<file path="src/rtl/cpu_pkg.sv">
// Shared core types: reset vector, memory regions and the fetch entry
// handed from fetch to decode.
package cpu_pkg;

  localparam logic [31:0] RESET_PC    = 32'h9fc0_0000;
  localparam logic [11:0] REGION_BOOT = 12'h9fc;
  localparam logic [11:0] REGION_RAM  = 12'h800;

  typedef struct packed {
    logic [31:0] pc;
    logic [31:0] instr;
    logic        adel;
  } fetch_t;

  function automatic logic addr_ok(input logic [31:0] a);
    return (a[1:0] == 2'b00) &&
           ((a[31:20] == REGION_BOOT) || (a[31:20] == REGION_RAM));
  endfunction

endpackage

</file>
<file path="src/rtl/if_queue.sv">
// Circular DEPTH-entry queue of fetch entries with flush.
// Push is honoured when not full, or when full and popping.
module if_queue
  import cpu_pkg::*;
#(
  parameter int DEPTH = 2,
  localparam int CW = $clog2(DEPTH + 1)
) (
  input  logic          clk,
  input  logic          rst_n,
  input  logic          push,
  input  fetch_t        din,
  input  logic          pop,
  input  logic          flush,
  output fetch_t        dout,
  output logic [CW-1:0] count,
  output logic          full,
  output logic          empty
);

  localparam int PW = (DEPTH > 1) ? $clog2(DEPTH) : 1;

  fetch_t        mem [DEPTH];
  logic [PW-1:0] rd;
  logic [PW-1:0] wr;
  logic          do_push;
  logic          do_pop;

  function automatic logic [PW-1:0] nxt(input logic [PW-1:0] p);
    return (p == PW'(DEPTH - 1)) ? '0 : p + 1'b1;
  endfunction

  assign full    = (count == CW'(DEPTH));
  assign empty   = (count == '0);
  assign dout    = mem[rd];
  assign do_pop  = pop && !empty;
  assign do_push = push && (!full || do_pop);

  always_ff @(posedge clk or negedge rst_n) begin
    if (!rst_n) begin
      rd    <= '0;
      wr    <= '0;
      count <= '0;
      for (int i = 0; i < DEPTH; i++) mem[i] <= '0;
    end else if (flush) begin
      rd    <= '0;
      wr    <= '0;
      count <= '0;
    end else begin
      if (do_push) begin
        mem[wr] <= din;
        wr      <= nxt(wr);
      end
      if (do_pop) rd <= nxt(rd);
      count <= count + CW'(do_push) - CW'(do_pop);
    end
  end

endmodule

</file>
<file path="src/rtl/if_fetch.sv">
// Instruction fetch: PC, address check, redirect and a 2-entry queue.
// Optional IF_STAT_EN adds a saturating stall_cnt output.
module if_fetch #(
  parameter logic [31:0] RESET_PC = cpu_pkg::RESET_PC,
  parameter int          DEPTH    = 2
) (
  input  logic        clk,
  input  logic        rst_n,
  output logic [31:0] im_addr,
  input  logic [31:0] im_data,
  input  logic        redirect_valid,
  input  logic [31:0] redirect_pc,
  output logic        out_valid,
  input  logic        out_ready,
  output logic [31:0] out_pc,
  output logic [31:0] out_instr,
  output logic        out_adel
`ifdef IF_STAT_EN
  ,
  output logic [31:0] stall_cnt
`endif
);

  import cpu_pkg::*;

  localparam int CW = $clog2(DEPTH + 1);

  logic [31:0]   pc;
  logic          halted;
  logic          pop;
  logic          fetch_fire;
  logic          ok;
  fetch_t        q_in;
  fetch_t        q_out;
  logic [CW-1:0] count;
  logic          full;
  logic          empty;

  assign im_addr    = pc;
  assign out_valid  = (count != '0);
  assign pop        = out_valid && out_ready;
  assign fetch_fire = !halted && (!full || pop) && !redirect_valid;
  assign ok         = addr_ok(pc);

  always_comb begin
    q_in.pc    = pc;
    q_in.instr = ok ? im_data : 32'h0;
    q_in.adel  = !ok;
  end

  // Empty queue shows zeros, not a stale entry.
  assign out_pc    = empty ? 32'h0 : q_out.pc;
  assign out_instr = empty ? 32'h0 : q_out.instr;
  assign out_adel  = empty ? 1'b0  : q_out.adel;

  if_queue #(.DEPTH(DEPTH)) u_queue (
    .clk   (clk),
    .rst_n (rst_n),
    .push  (fetch_fire),
    .din   (q_in),
    .pop   (pop && !redirect_valid),
    .flush (redirect_valid),
    .dout  (q_out),
    .count (count),
    .full  (full),
    .empty (empty)
  );

  always_ff @(posedge clk or negedge rst_n) begin
    if (!rst_n) begin
      pc     <= RESET_PC;
      halted <= 1'b0;
    end else if (redirect_valid) begin
      pc     <= redirect_pc;
      halted <= 1'b0;
    end else if (fetch_fire) begin
      if (ok) pc     <= pc + 32'd4;
      else    halted <= 1'b1;
    end
  end

`ifdef IF_STAT_EN
  always_ff @(posedge clk or negedge rst_n) begin
    if (!rst_n) begin
      stall_cnt <= '0;
    end else if (!halted && !redirect_valid && !fetch_fire
                 && stall_cnt != 32'hffff_ffff) begin
      stall_cnt <= stall_cnt + 32'd1;
    end
  end
`endif

endmodule

</file>
<file path="config.mk">
export PLATFORM = asap7
export DESIGN_NAME = if_fetch
export DESIGN_NICKNAME = d
export VERILOG_FILES = /design/src/rtl/cpu_pkg.sv /design/src/rtl/if_queue.sv /design/src/rtl/if_fetch.sv
export SDC_FILE = /design/constraint.sdc
export NUM_CORES = 1
export LEC_CHECK = 0
export BUFFER_PORTS_ARGS = -buffer_cell BUFx4_ASAP7_75t_R
export CORE_MARGIN = 0.5
export CORE_UTILIZATION = 58
export CORNER = BC
export DETAILED_ROUTE_END_ITERATION = 12
export GPL_TIMING_DRIVEN = 0
export PLACE_DENSITY_LB_ADDON = 0.15
export SYNTH_ARGS = -nofsm -noshare
export SYNTH_HDL_FRONTEND = slang
export SYNTH_SLANG_ARGS = --single-unit
</file>
<file path="constraint.sdc">
# times in ps, capacitances in fF
create_clock -name clk -period 251 [get_ports clk]
set_input_delay 12.55 -clock clk [delete_from_list [all_inputs] [get_ports clk]]
set_output_delay 12.55 -clock clk [all_outputs]
set_load 5 [all_outputs]
</file>
==> results of run 1 <==
-- sequential cells by signal, indices dropped and copies added (netlist names) --
| signal | count |
|---|---|
| u_queue.mem | 130 |
| im_addr | 32 |
| u_queue.count | 2 |
| halted | 1 |
| u_queue.rd | 1 |
| u_queue.wr | 1 |
-- worst min-delay path by stage --
stage	endpoint	slack [ps]	depth (start not counted)
global route	im_addr[5]	0.3	5
detailed placement	im_addr[15]	30	3
global placement	im_addr[15]	30	3
CTS	u_queue.mem[76]	0.03	5
floorplan	im_addr[22]	-13	0
finish	im_addr[17]	1	5
-- where the power goes --
group          total [W]  internal [W]  switching (W)  leakage (nW)
Clock           0.000888      0.000474       0.000414          4.60
Sequential       0.00102      0.000931      0.0000915          18.7
Combinational   0.000814      0.000415       0.000399          74.0
-- cell families after synthesis --
| kind of cell | after synthesis | synth area share, % |
|---|---|---|
| AO/OA/AOI/OAI | 256 | 20.7 |
| XOR/XNOR | 9 | 1.12 |
| buffers and inverters | 246 | 10.8 |
| flip-flops | 167 | 48.6 |
| other | 1 | 0.0336 |
| AND/OR/NAND/NOR | 272 | 18.8 |
-- cells in the final DEF (no fill, tap or decap), types with 11 or more instances in the layout --
cell           n
DFFASRHQNx1  167
AO21x1        91
BUFx4        165
OA21x2        71
OA211x2       68
BUFx3         11
NOR2x1        14
AND3x1        73
TIEHIx1      167
INVx1        146
NAND2x1      135
AND2x2        17
BUFx10        16
BUFx2        290
-- synthesized netlist by cell type (3+ instances only) --
| library cell | n |
|---|---|
| OR3x1 | 5 |
| BUFx3 | 5 |
| XNOR2x2 | 8 |
| OR4x1 | 8 |
| NAND2x1 | 137 |
| AO32x1 | 3 |
| INVx1 | 146 |
| AO21x1 | 91 |
| BUFx6f | 3 |
| AO22x1 | 3 |
| AOI221x1 | 4 |
| AND2x2 | 17 |
| OA21x2 | 71 |
| NOR2x1 | 14 |
| AND3x1 | 73 |
| AND4x1 | 5 |
| OA211x2 | 68 |
| DFFASRHQNx1 | 167 |
| BUFx2 | 90 |
| AOI21x1 | 8 |
-- critical path: stages (launching register included) --
cell	delay, ps
DFFASRHQNx1	60
OR5x1	40
OR4x1	31
BUFx6f	17
OR3x1	27
OR3x1	25
AOI22x1	10
OA21x2	18
-- repair_timing --
action | 4_1_cts | 5_1_grt
gates resized for setup | 4 | 8
setup buffers | 2 | 0
endpoints found under the setup margin | 22 | 57
endpoints found under the hold margin | 100 | 59
hold buffers | 195 | 11
-- routing by layer --
layer / track usage (%) / vias up / part of all wire, %
M3: 32.6 / 983 / 53
M5: 3.09 / 0 / 2.4
M6: 0 / 0 / 0
M1: - / 4031 / -
M2: 33.3 / 5857 / 31
M4: 3.45 / 129 / 14
M7: 0 / - / 0
-- layout make-up --
class | instances | area [sq um]
Tap cell | 110 | 3.21
Clock inverter | 11 | 1.47
Timing Repair Buffer | 373 | 32.5
Fill cell | 1062 | 42.3
Sequential cell | 167 | 63.3
Inverter | 146 | 6.39
Tie cell | 167 | 7.30
Clock buffer | 21 | 4.02
Buffer | 99 | 7.84
Multi-Input combinational cell | 537 | 53.0
-- stage by stage --
stage                     hold slack [ps]  power (W)  cell area, sq um
after floorplan                     -13.2    0.00156               138
after global placement               30.2    0.00177               157
after detailed placement             30.2    0.00177               157
after CTS                          0.0307    0.00271               177
after global routing                0.295    0.00279               179
final                                1.13    0.00272               179
==> out/qor.yml, run 1 <==
route:
  wl_um: 3150
  ant_nets: 0
  wl_m3_um: 1670
  routed_via_density: 6.74
  routedWlPerCell_um: 1.93
  wl_m2_um: 973
  first_pass_iters: 4
  route.m4.wl_um: 433
  vias: 11000
  drt_iter0_drc: 182
  drc: 0
sta:
  max_freq_ghz: 4.06
  fin_ws_ps: 4.75
  finalMaxSlewViolations: 0
  finalSetupTns_ps: 0
  post-route-period-util_pct: 98.1
  finClkSkew_ps: 4.69
  relSlewSlack_pct: 38.4
  hold_viol_final: 0
  worst_pin_slew_ps: 197
  setup_viol: 0
  rsz0062_at_grt: "false"
  post-route-min-period_ps: 246
cells_and_area:
  fin_cells: 1631
  drive_gt1_share_pct: 44.9
  antenna_cells: 0
  syn2layout_area_growth_pct: 37.4
  final_util_pct: 80.9
  nets: 1576
grt:
  grt_pass1_vias: 10300
  grt_max_degree: 168
  overflow: 0
  grt_pass1_wl_um: 4980
  grtUsageTotal_pct: 14.9
floorplanning:
  die_w_um: 16.0
  core-area_sq_um: 221
  ios: 166
  fp-row-count: 55
  die_y_um: 16.0
  start_util_pct: 58.9
  dieArea_sq_um: 256
synthesis:
  yosysTopAreaCell: "DFFASRHQNx1"
  synth_area_leaders: "DFFASRHQNx1 (49%), NAND2x1 (9.2%), AO21x1 (6.1%), OA211x2 (6.1%), OA21x2 (5.6%)"
  yosys_warnings: 1
  netlist.area_leader.share_pct: 48.6
  yosysUniqueCellTypes: 40
  synth_cells: 951
  syn_area_per_cell_sq_um: 0.137
  ys_ff_latch: 167
  async_flop_share_pct: 100
  synth-seq-area-share_pct: 48.6
  syn_area_sq_um: 130
  ys.flop_type: "DFFASRHQNx1"
pwr:
  ir_drop_mv: 7.20
  p_leak_nw: 97.4
  pwr_density_cell_nw_per_um2: 15200
worst_setup_path:
  criticalPathCategory: "reg2reg"
  worstSetupStartpoint: "im_addr[3]"
  r2r-end: "im_addr[20]"
  regToRegSetupSlack_ps: 5
  critical_path_required_ps: 299
  cp_data_arrival_time_ps: 294
  start_kind: "register"
  rr_worst_depth: 7
  r2r-start: "im_addr[3]"
  cp_max_fo: 9
  endpoint: "im_addr[20]"
  critPathCaptureType: "register"
placement:
  place_congestion: 0.563
  dp.cells: 1390
  dpl.hpwl_um: 2080
  pre_cts_ws_ps: 6.83
  portBuffers: 163
clocking:
  cts_root_buf: "BUFx4"
  cts_tree: "done"
  ctsHtreeMaxLevel: 4
  path_clk_slew_ps: 16
  cts_buffers: 17
  insertion_delay_ps: 64
  cts.sinks: 167
  cts_buffer_depth: 2
run_status:
  status: "finished, final reports clean"
worst_hold_path:
  hold_start: "redirect_pc[17]"
  hp-class: "in2reg"
flow_run:
  cap_violations: 0
No activity file was read; power rests on OpenSTA's default activity.
==> run 2: changes to the inputs <==
- SETUP_SLACK_MARGIN: unset -> 2.0
- SYNTH_HIERARCHICAL: unset -> 1
- SYNTH_MINIMUM_KEEP_SIZE: unset -> 0
==> run 2 against run 1 <==
Net effect: clock power rose by 2%; critical path depth up 3; cell count increased by 5.6%; setup slack got worse by 3.5 ps; worst hold slack better by 1.3 ps; via count increased by 5.9%; total power increased by 18%; wire length increased by 8.4%; register-to-register slack got worse by 4 ps; synthesized cell count is 9.3% higher.
==> out/qor.yml, run 2 <==
clocking:
  cts_root_buf: "BUFx4"
  cts.sinks: 167
  ctsHtreeMaxLevel: 4
  cts_tree: "done"
  cts_buffer_depth: 2
  path_clk_slew_ps: 15
  cts_buffers: 17
  insertion_delay_ps: 65
grt:
  grt_max_degree: 168
  grt_pass1_vias: 10800
  grtUsageTotal_pct: 14.8
  overflow: 0
  grt_pass1_wl_um: 5310
sta:
  finalSetupTns_ps: 0
  finClkSkew_ps: 5.09
  post-route-min-period_ps: 250
  setup_viol: 0
  relSlewSlack_pct: 42.3
  fin_ws_ps: 1.20
  post-route-period-util_pct: 99.5
  worst_pin_slew_ps: 185
  hold_viol_final: 0
  finalMaxSlewViolations: 0
  max_freq_ghz: 4.00
  rsz0062_at_grt: "true"
worst_setup_path:
  criticalPathCategory: "reg2reg"
  cp_data_arrival_time_ps: 298
  critPathCaptureType: "register"
  regToRegSetupSlack_ps: 1
  rr_worst_depth: 10
  r2r-start: "u_queue/count[0]"
  critical_path_required_ps: 299
  r2r-end: "u_queue/mem[16]"
  start_kind: "register"
  cp_max_fo: 10
route:
  ant_nets: 0
  first_pass_iters: 4
  routedWlPerCell_um: 1.98
  routed_via_density: 6.76
  vias: 11600
  drt_iter0_drc: 231
  wl_um: 3410
  wl_m3_um: 1840
  drc: 0
  wl_m2_um: 1080
  route.m4.wl_um: 417
synthesis:
  async_flop_share_pct: 100
  netlist.area_leader.share_pct: 43.8
  ys.flop_type: "DFFASRHQNx1"
  syn_area_sq_um: 145
  syn_area_per_cell_sq_um: 0.139
  synth.most_common_cell: "DFFASRHQNx1"
  synth-seq-area-share_pct: 43.8
  yosysTopAreaCell: "DFFASRHQNx1"
  synth_cells: 1039
  synth_area_leaders: "DFFASRHQNx1 (44%), OA21x2 (9.5%), AND2x2 (6.8%), AOI21x1 (5.6%), NAND2x1 (4.7%)"
  yosys_warnings: 33
  yosysUniqueCellTypes: 46
  ys_ff_latch: 167
  synthTopCellsByCount: "DFFASRHQNx1 (167), OA21x2 (134), AND2x2 (112)"
pwr:
  total_power_w: 0.00320
  p_int_w: 0.00216
  p_switching_w: 0.00104
  p_leak_nw: 110
  ir_drop_mv: 6.42
  switching_share_pct: 32.4
  comb_power_share_pct: 32.9
  pwr_density_cell_nw_per_um2: 16300
  p_clk_share_pct: 28.2
  seqPwrFrac_pct: 38.8
floorplanning:
  fp-row-count: 58
  die_w_um: 16.8
  core-area_sq_um: 246
  start_util_pct: 58.8
  dieArea_sq_um: 282
  die_y_um: 16.8
  ios: 166
cells_and_area:
  nets: 1661
  fin_cells: 1722
  multiInputGateArea_sq_um: 65.3
  mostFrequentLayoutCells: "BUFx2 (238), DFFASRHQNx1 (167), TIEHIx1 (167), BUFx4 (166), OA21x2 (134)"
  antenna_cells: 0
  syn2layout_area_growth_pct: 35.5
  fill_cells: 1162
  drive_gt1_share_pct: 54.0
  regMostFlops: "u_queue/mem"
  final_common_cell: "BUFx2"
  seq_area_sq_um: 63.3
  largest_reg_flops: 130
placement:
  portBuffers: 165
  dp.cells: 1485
  dpl.hpwl_um: 2240
  pre_cts_ws_ps: -30.8
  place_congestion: 0.565
worst_hold_path:
  whs_path_depth: 5
  hp-class: "in2reg"
  hold_start: "redirect_pc[13]"
  min_to: "im_addr[13]"
flow_run:
  cap_violations: 0
run_status:
  status: "finished, final reports clean"
[run 2: cell types whose count changed in the layout (fill, tap and decap cells not counted), sizes merged, moves of 62 or more]
cell	change
AND2	+94
AND3	-70
OR3	+64
OA21	+63
AOI21	+62
[run 2: worst max-delay path by stage]
stage	from	endpoint	slack (ps)	cells past startpoint
global route	u_queue/count[0]	u_queue/mem[18]	-3	10
detailed placement	u_queue/count[1]	u_queue/mem[41]	-31	11
global placement	u_queue/count[1]	u_queue/mem[41]	-28	11
CTS	u_queue/count[0]	u_queue/mem[16]	2	11
floorplan	u_queue/count[1]	u_queue/mem[13]	2	11
finish	u_queue/count[0]	u_queue/mem[16]	1	10
[run 2: power groups by stage]
stage / combinational (W) / clock (W) / sequential, W
floorplan: 0.000757 / 0 / 0.00125
global placement: 0.000938 / 0 / 0.00126
detailed placement: 0.000947 / 0 / 0.00127
CTS: 0.00103 / 0.000903 / 0.00125
global route: 0.00109 / 0.000933 / 0.00125
finish: 0.00105 / 0.000905 / 0.00124
[run 2: repair_timing]
item,in CTS,in global routing
hold buffers,172,6
setup buffers,10,11
endpoints found under the setup margin,194,197
cloned,1,5
gates resized for setup,27,33
pin swaps,5,6
hold endpoints to repair,101,49
[run 2: through the flow]
stage | hold WS [ps] | utilization, % | area (sq um)
floorplan | -13.2 | - | 152
global placement | 30.3 | 70.0 | 172
detailed placement | 30.5 | 70.0 | 172
CTS | 0.404 | 78.1 | 192
global route | 1.30 | 79.6 | 196
finish | 2.43 | 79.6 | 196
[run 2: worst max-delay path, cell delays in order, from the launching register on]
cell and delay [ps]:
DFFASRHQNx1 58, AND2x2 26, AOI21x1 14, NAND2x1 14, INVx3 13, INVx3 6, OR3x2 31, NOR2x2 14
BUFx6f 18, BUFx6f 16, OA21x2 17
[run 2: area by class of cell]
cell class / instances / share of cell area (%)
clock buffers: 19 / 1.96
well taps: 116 / 1.73
multi-input cells: 647 / 33.3
inverters: 112 / 2.60
plain buffers: 109 / 6.40
repair buffers: 372 / 16.9
flip-flops and latches: 167 / 32.3
clock inverters: 13 / 1.09
tie cells: 167 / 3.73
[run 2: kinds of logic (layout without fill, tap and decap cells)]
family | Yosys count | count (layout) | share of synthesized area [%]
AO/OA/AOI/OAI | 325 | 325 | 24.6
flip-flops | 167 | 167 | 43.8
other | 2 | 167 | 0.0605
XOR/XNOR | 3 | 3 | 0.333
AND/OR/NAND/NOR | 319 | 319 | 20.2
buffers and inverters | 223 | 625 | 11.0
[run 2: layer usage]
metal	vias up	part of all wire [%]	global-route usage, %
M1	4331	-	-
M7	-	0	0
M3	936	54	32.5
M4	118	12	3.45
M2	6261	32	33.3
M5	2	1.9	2.68
M6	0	0	0
==> run 3: changes to the inputs <==
- ABC_CLOCK_PERIOD_IN_PS: unset -> 251
- CORE_UTILIZATION: 58 -> 30
==> run 3 against run 2 <==
Net effect: the flow now finishes with violations (negative setup slack); global-route usage decreased by 5.5 points; first-iteration DRC count decreased by 24%; combinational power about the same; maximum frequency decreased by 1.7%; setup slack got worse by 4.4 ps; critical path depth unchanged.
==> out/qor.yml, run 3 (synthesized netlist as in run 2, its figures left out) <==
grt:
  gr-max-usage-layer: "M2"
  m2_usage_pct: 22.6
  grt_pass1_wl_um: 6060
  grt_pass1_vias: 10800
  grtUsagem4_pct: 2.20
  use_m3_pct: 18.9
  grt_max_degree: 67
  grtUsageTotal_pct: 9.28
  overflow: 0
clocking:
  cts_root_buf: "BUFx8"
  ctsHtreeMaxLevel: 4
  path_clk_slew_ps: 11
  cts.sinks: 167
  insertion_delay_ps: 62
  cts_buffer_depth: 2
  cts_tree: "done"
  cts_buffers: 17
route:
  vias: 11500
  routed_via_density: 6.52
  first_pass_iters: 4
  wl_um: 4020
  ant_nets: 0
  drc: 0
  routedWlPerCell_um: 2.28
  drt_iter0_drc: 176
worst_setup_path:
  cp_slowest_stage_delay_ps: 43
  cp_cell_sequence: "BUFx3, AND2x2, AOI21x1, NAND2x1, INVx3, OA31x2, BUFx6f, AND2x6, BUFx12f, AO21x2"
  r2r-end: "u_queue/mem[95]"
  cp_max_fo: 10
  cp_data_arrival_time_ps: 298
  criticalPathCategory: "reg2reg"
  regToRegSetupSlack_ps: -3
  critPathCaptureType: "register"
  rr_worst_depth: 10
  critical_path.slowest_cell: "DFFASRHQNx1"
  critical_path_required_ps: 295
  r2r-start: "u_queue/count[0]"
  start_kind: "register"
run_status:
  status: "finished, violations left"
  violations: "negative setup slack"
pwr:
  ir_drop_mv: 8.72
  pwr_density_cell_nw_per_um2: 17700
  p_leak_nw: 114
  total_power_w: 0.00353
worst_hold_path:
  min_to: "im_addr[26]"
  hp-class: "in2reg"
  whs_path_depth: 5
  hold_start: "redirect_pc[26]"
cells_and_area:
  drive_gt1_share_pct: 53.8
  nets: 1654
  mostFrequentLayoutCells: "BUFx2 (223), DFFASRHQNx1 (167), TIEHIx1 (167), BUFx4 (166), OA21x2 (134)"
  antenna_cells: 0
  final_util_pct: 41.6
  regMostFlops: "u_queue/mem"
  fin_cells: 1761
  fill_cells: 2536
  final_common_cell: "BUFx2"
  largest_reg_flops: 130
  syn2layout_area_growth_pct: 37.7
floorplanning:
  die_y_um: 23.0
  start_util_pct: 30.2
  fp-row-count: 81
  die_w_um: 23.0
  ios: 166
  core-area_sq_um: 478
  dieArea_sq_um: 527
sta:
  post-route-min-period_ps: 254
  fin_ws_ps: -3.20
  worst_pin_slew_ps: 158
  post-route-period-util_pct: 101
  relSlewSlack_pct: 50.6
  setup_viol: 59
  finalSetupTns_ps: -70.3
  hold_ws_ps: 2.16
  hold_viol_final: 0
  rsz0062_at_grt: "true"
  finalMaxSlewViolations: 0
  finClkSkew_ps: 5.77
  max_freq_ghz: 3.93
flow_run:
  cap_violations: 0
placement:
  dp.cells: 1533
  place_congestion: 0.537
  portBuffers: 165
  dpl.hpwl_um: 2740
run 3: changes by cell type in the layout (fill, tap and decap cells not counted), sizes merged:
cell     delta
AND2        +1
CKINVDC     -4
INV         -4
run 3: worst max-delay path: cells and delay by family (launching register included):
kind / cells / cell delay (ps)
compound gates: 3 / 54
buf+inv: 4 / 68
flops: 1 / 43
simple gates: 3 / 59
run 3: what timing repair did:
| action | 4_1_cts | 5_1_grt |
|---|---|---|
| hold buffers | 163 | 0 |
| hold endpoints to repair | 137 | 0 |
| gates resized for setup | 54 | 22 |
| pin swaps | 6 | 13 |
| setup buffers | 18 | 3 |
| gates cloned | 7 | 6 |
| setup endpoints to repair | 196 | 200 |
run 3: layer usage:
metal  part of all wire, %  vias up  wire [um]
M7                       0        -          0
M6                       0        0          0
M5                     1.7        0         67
M4                     5.2       93        208
M3                      50      486       2000
M2                      43     6580       1740
M1                       -     4318          -
run 3: worst max-delay path by stage:
stage / end / start / slack [ps] / cells past startpoint
after floorplan: u_queue/mem[13] / u_queue/count[1] / 2 / 11
after global placement: u_queue/mem[53] / u_queue/count[1] / -36 / 11
after detailed placement: u_queue/mem[53] / u_queue/count[1] / -36 / 11
after CTS: u_queue/mem[52] / u_queue/count[0] / -2 / 12
after global routing: u_queue/mem[53] / u_queue/count[0] / -12 / 12
final: u_queue/mem[95] / u_queue/count[0] / -3 / 10
run 3: layout make-up:
type | count | area [sq um] | share of cell area, %
Multi-Input combinational cell | 648 | 65.6 | 32.9
Sequential cell | 167 | 63.3 | 31.8
Timing Repair Buffer | 363 | 33.4 | 16.8
Buffer | 110 | 12.4 | 6.21
Tie cell | 167 | 7.30 | 3.67
Clock buffer | 27 | 6.95 | 3.49
Inverter | 112 | 5.09 | 2.56
Tap cell | 162 | 4.72 | 2.37
Clock inverter | 5 | 0.394 | 0.198
run 3: power breakdown:
group	internal (W)	leakage [nW]	switching, W
Clock	0.000783	7.06	0.000444
Sequential	0.00113	19.0	0.000115
Combinational	0.000573	87.5	0.000483
run 3: metrics by stage:
stage	setup WS, ps	cell area [sq um]
after global placement	-36.4	174
after CTS	-2.02	198
final	-3.20	199
after detailed placement	-36.0	174
after floorplan	1.91	152
after global routing	-12.0	199
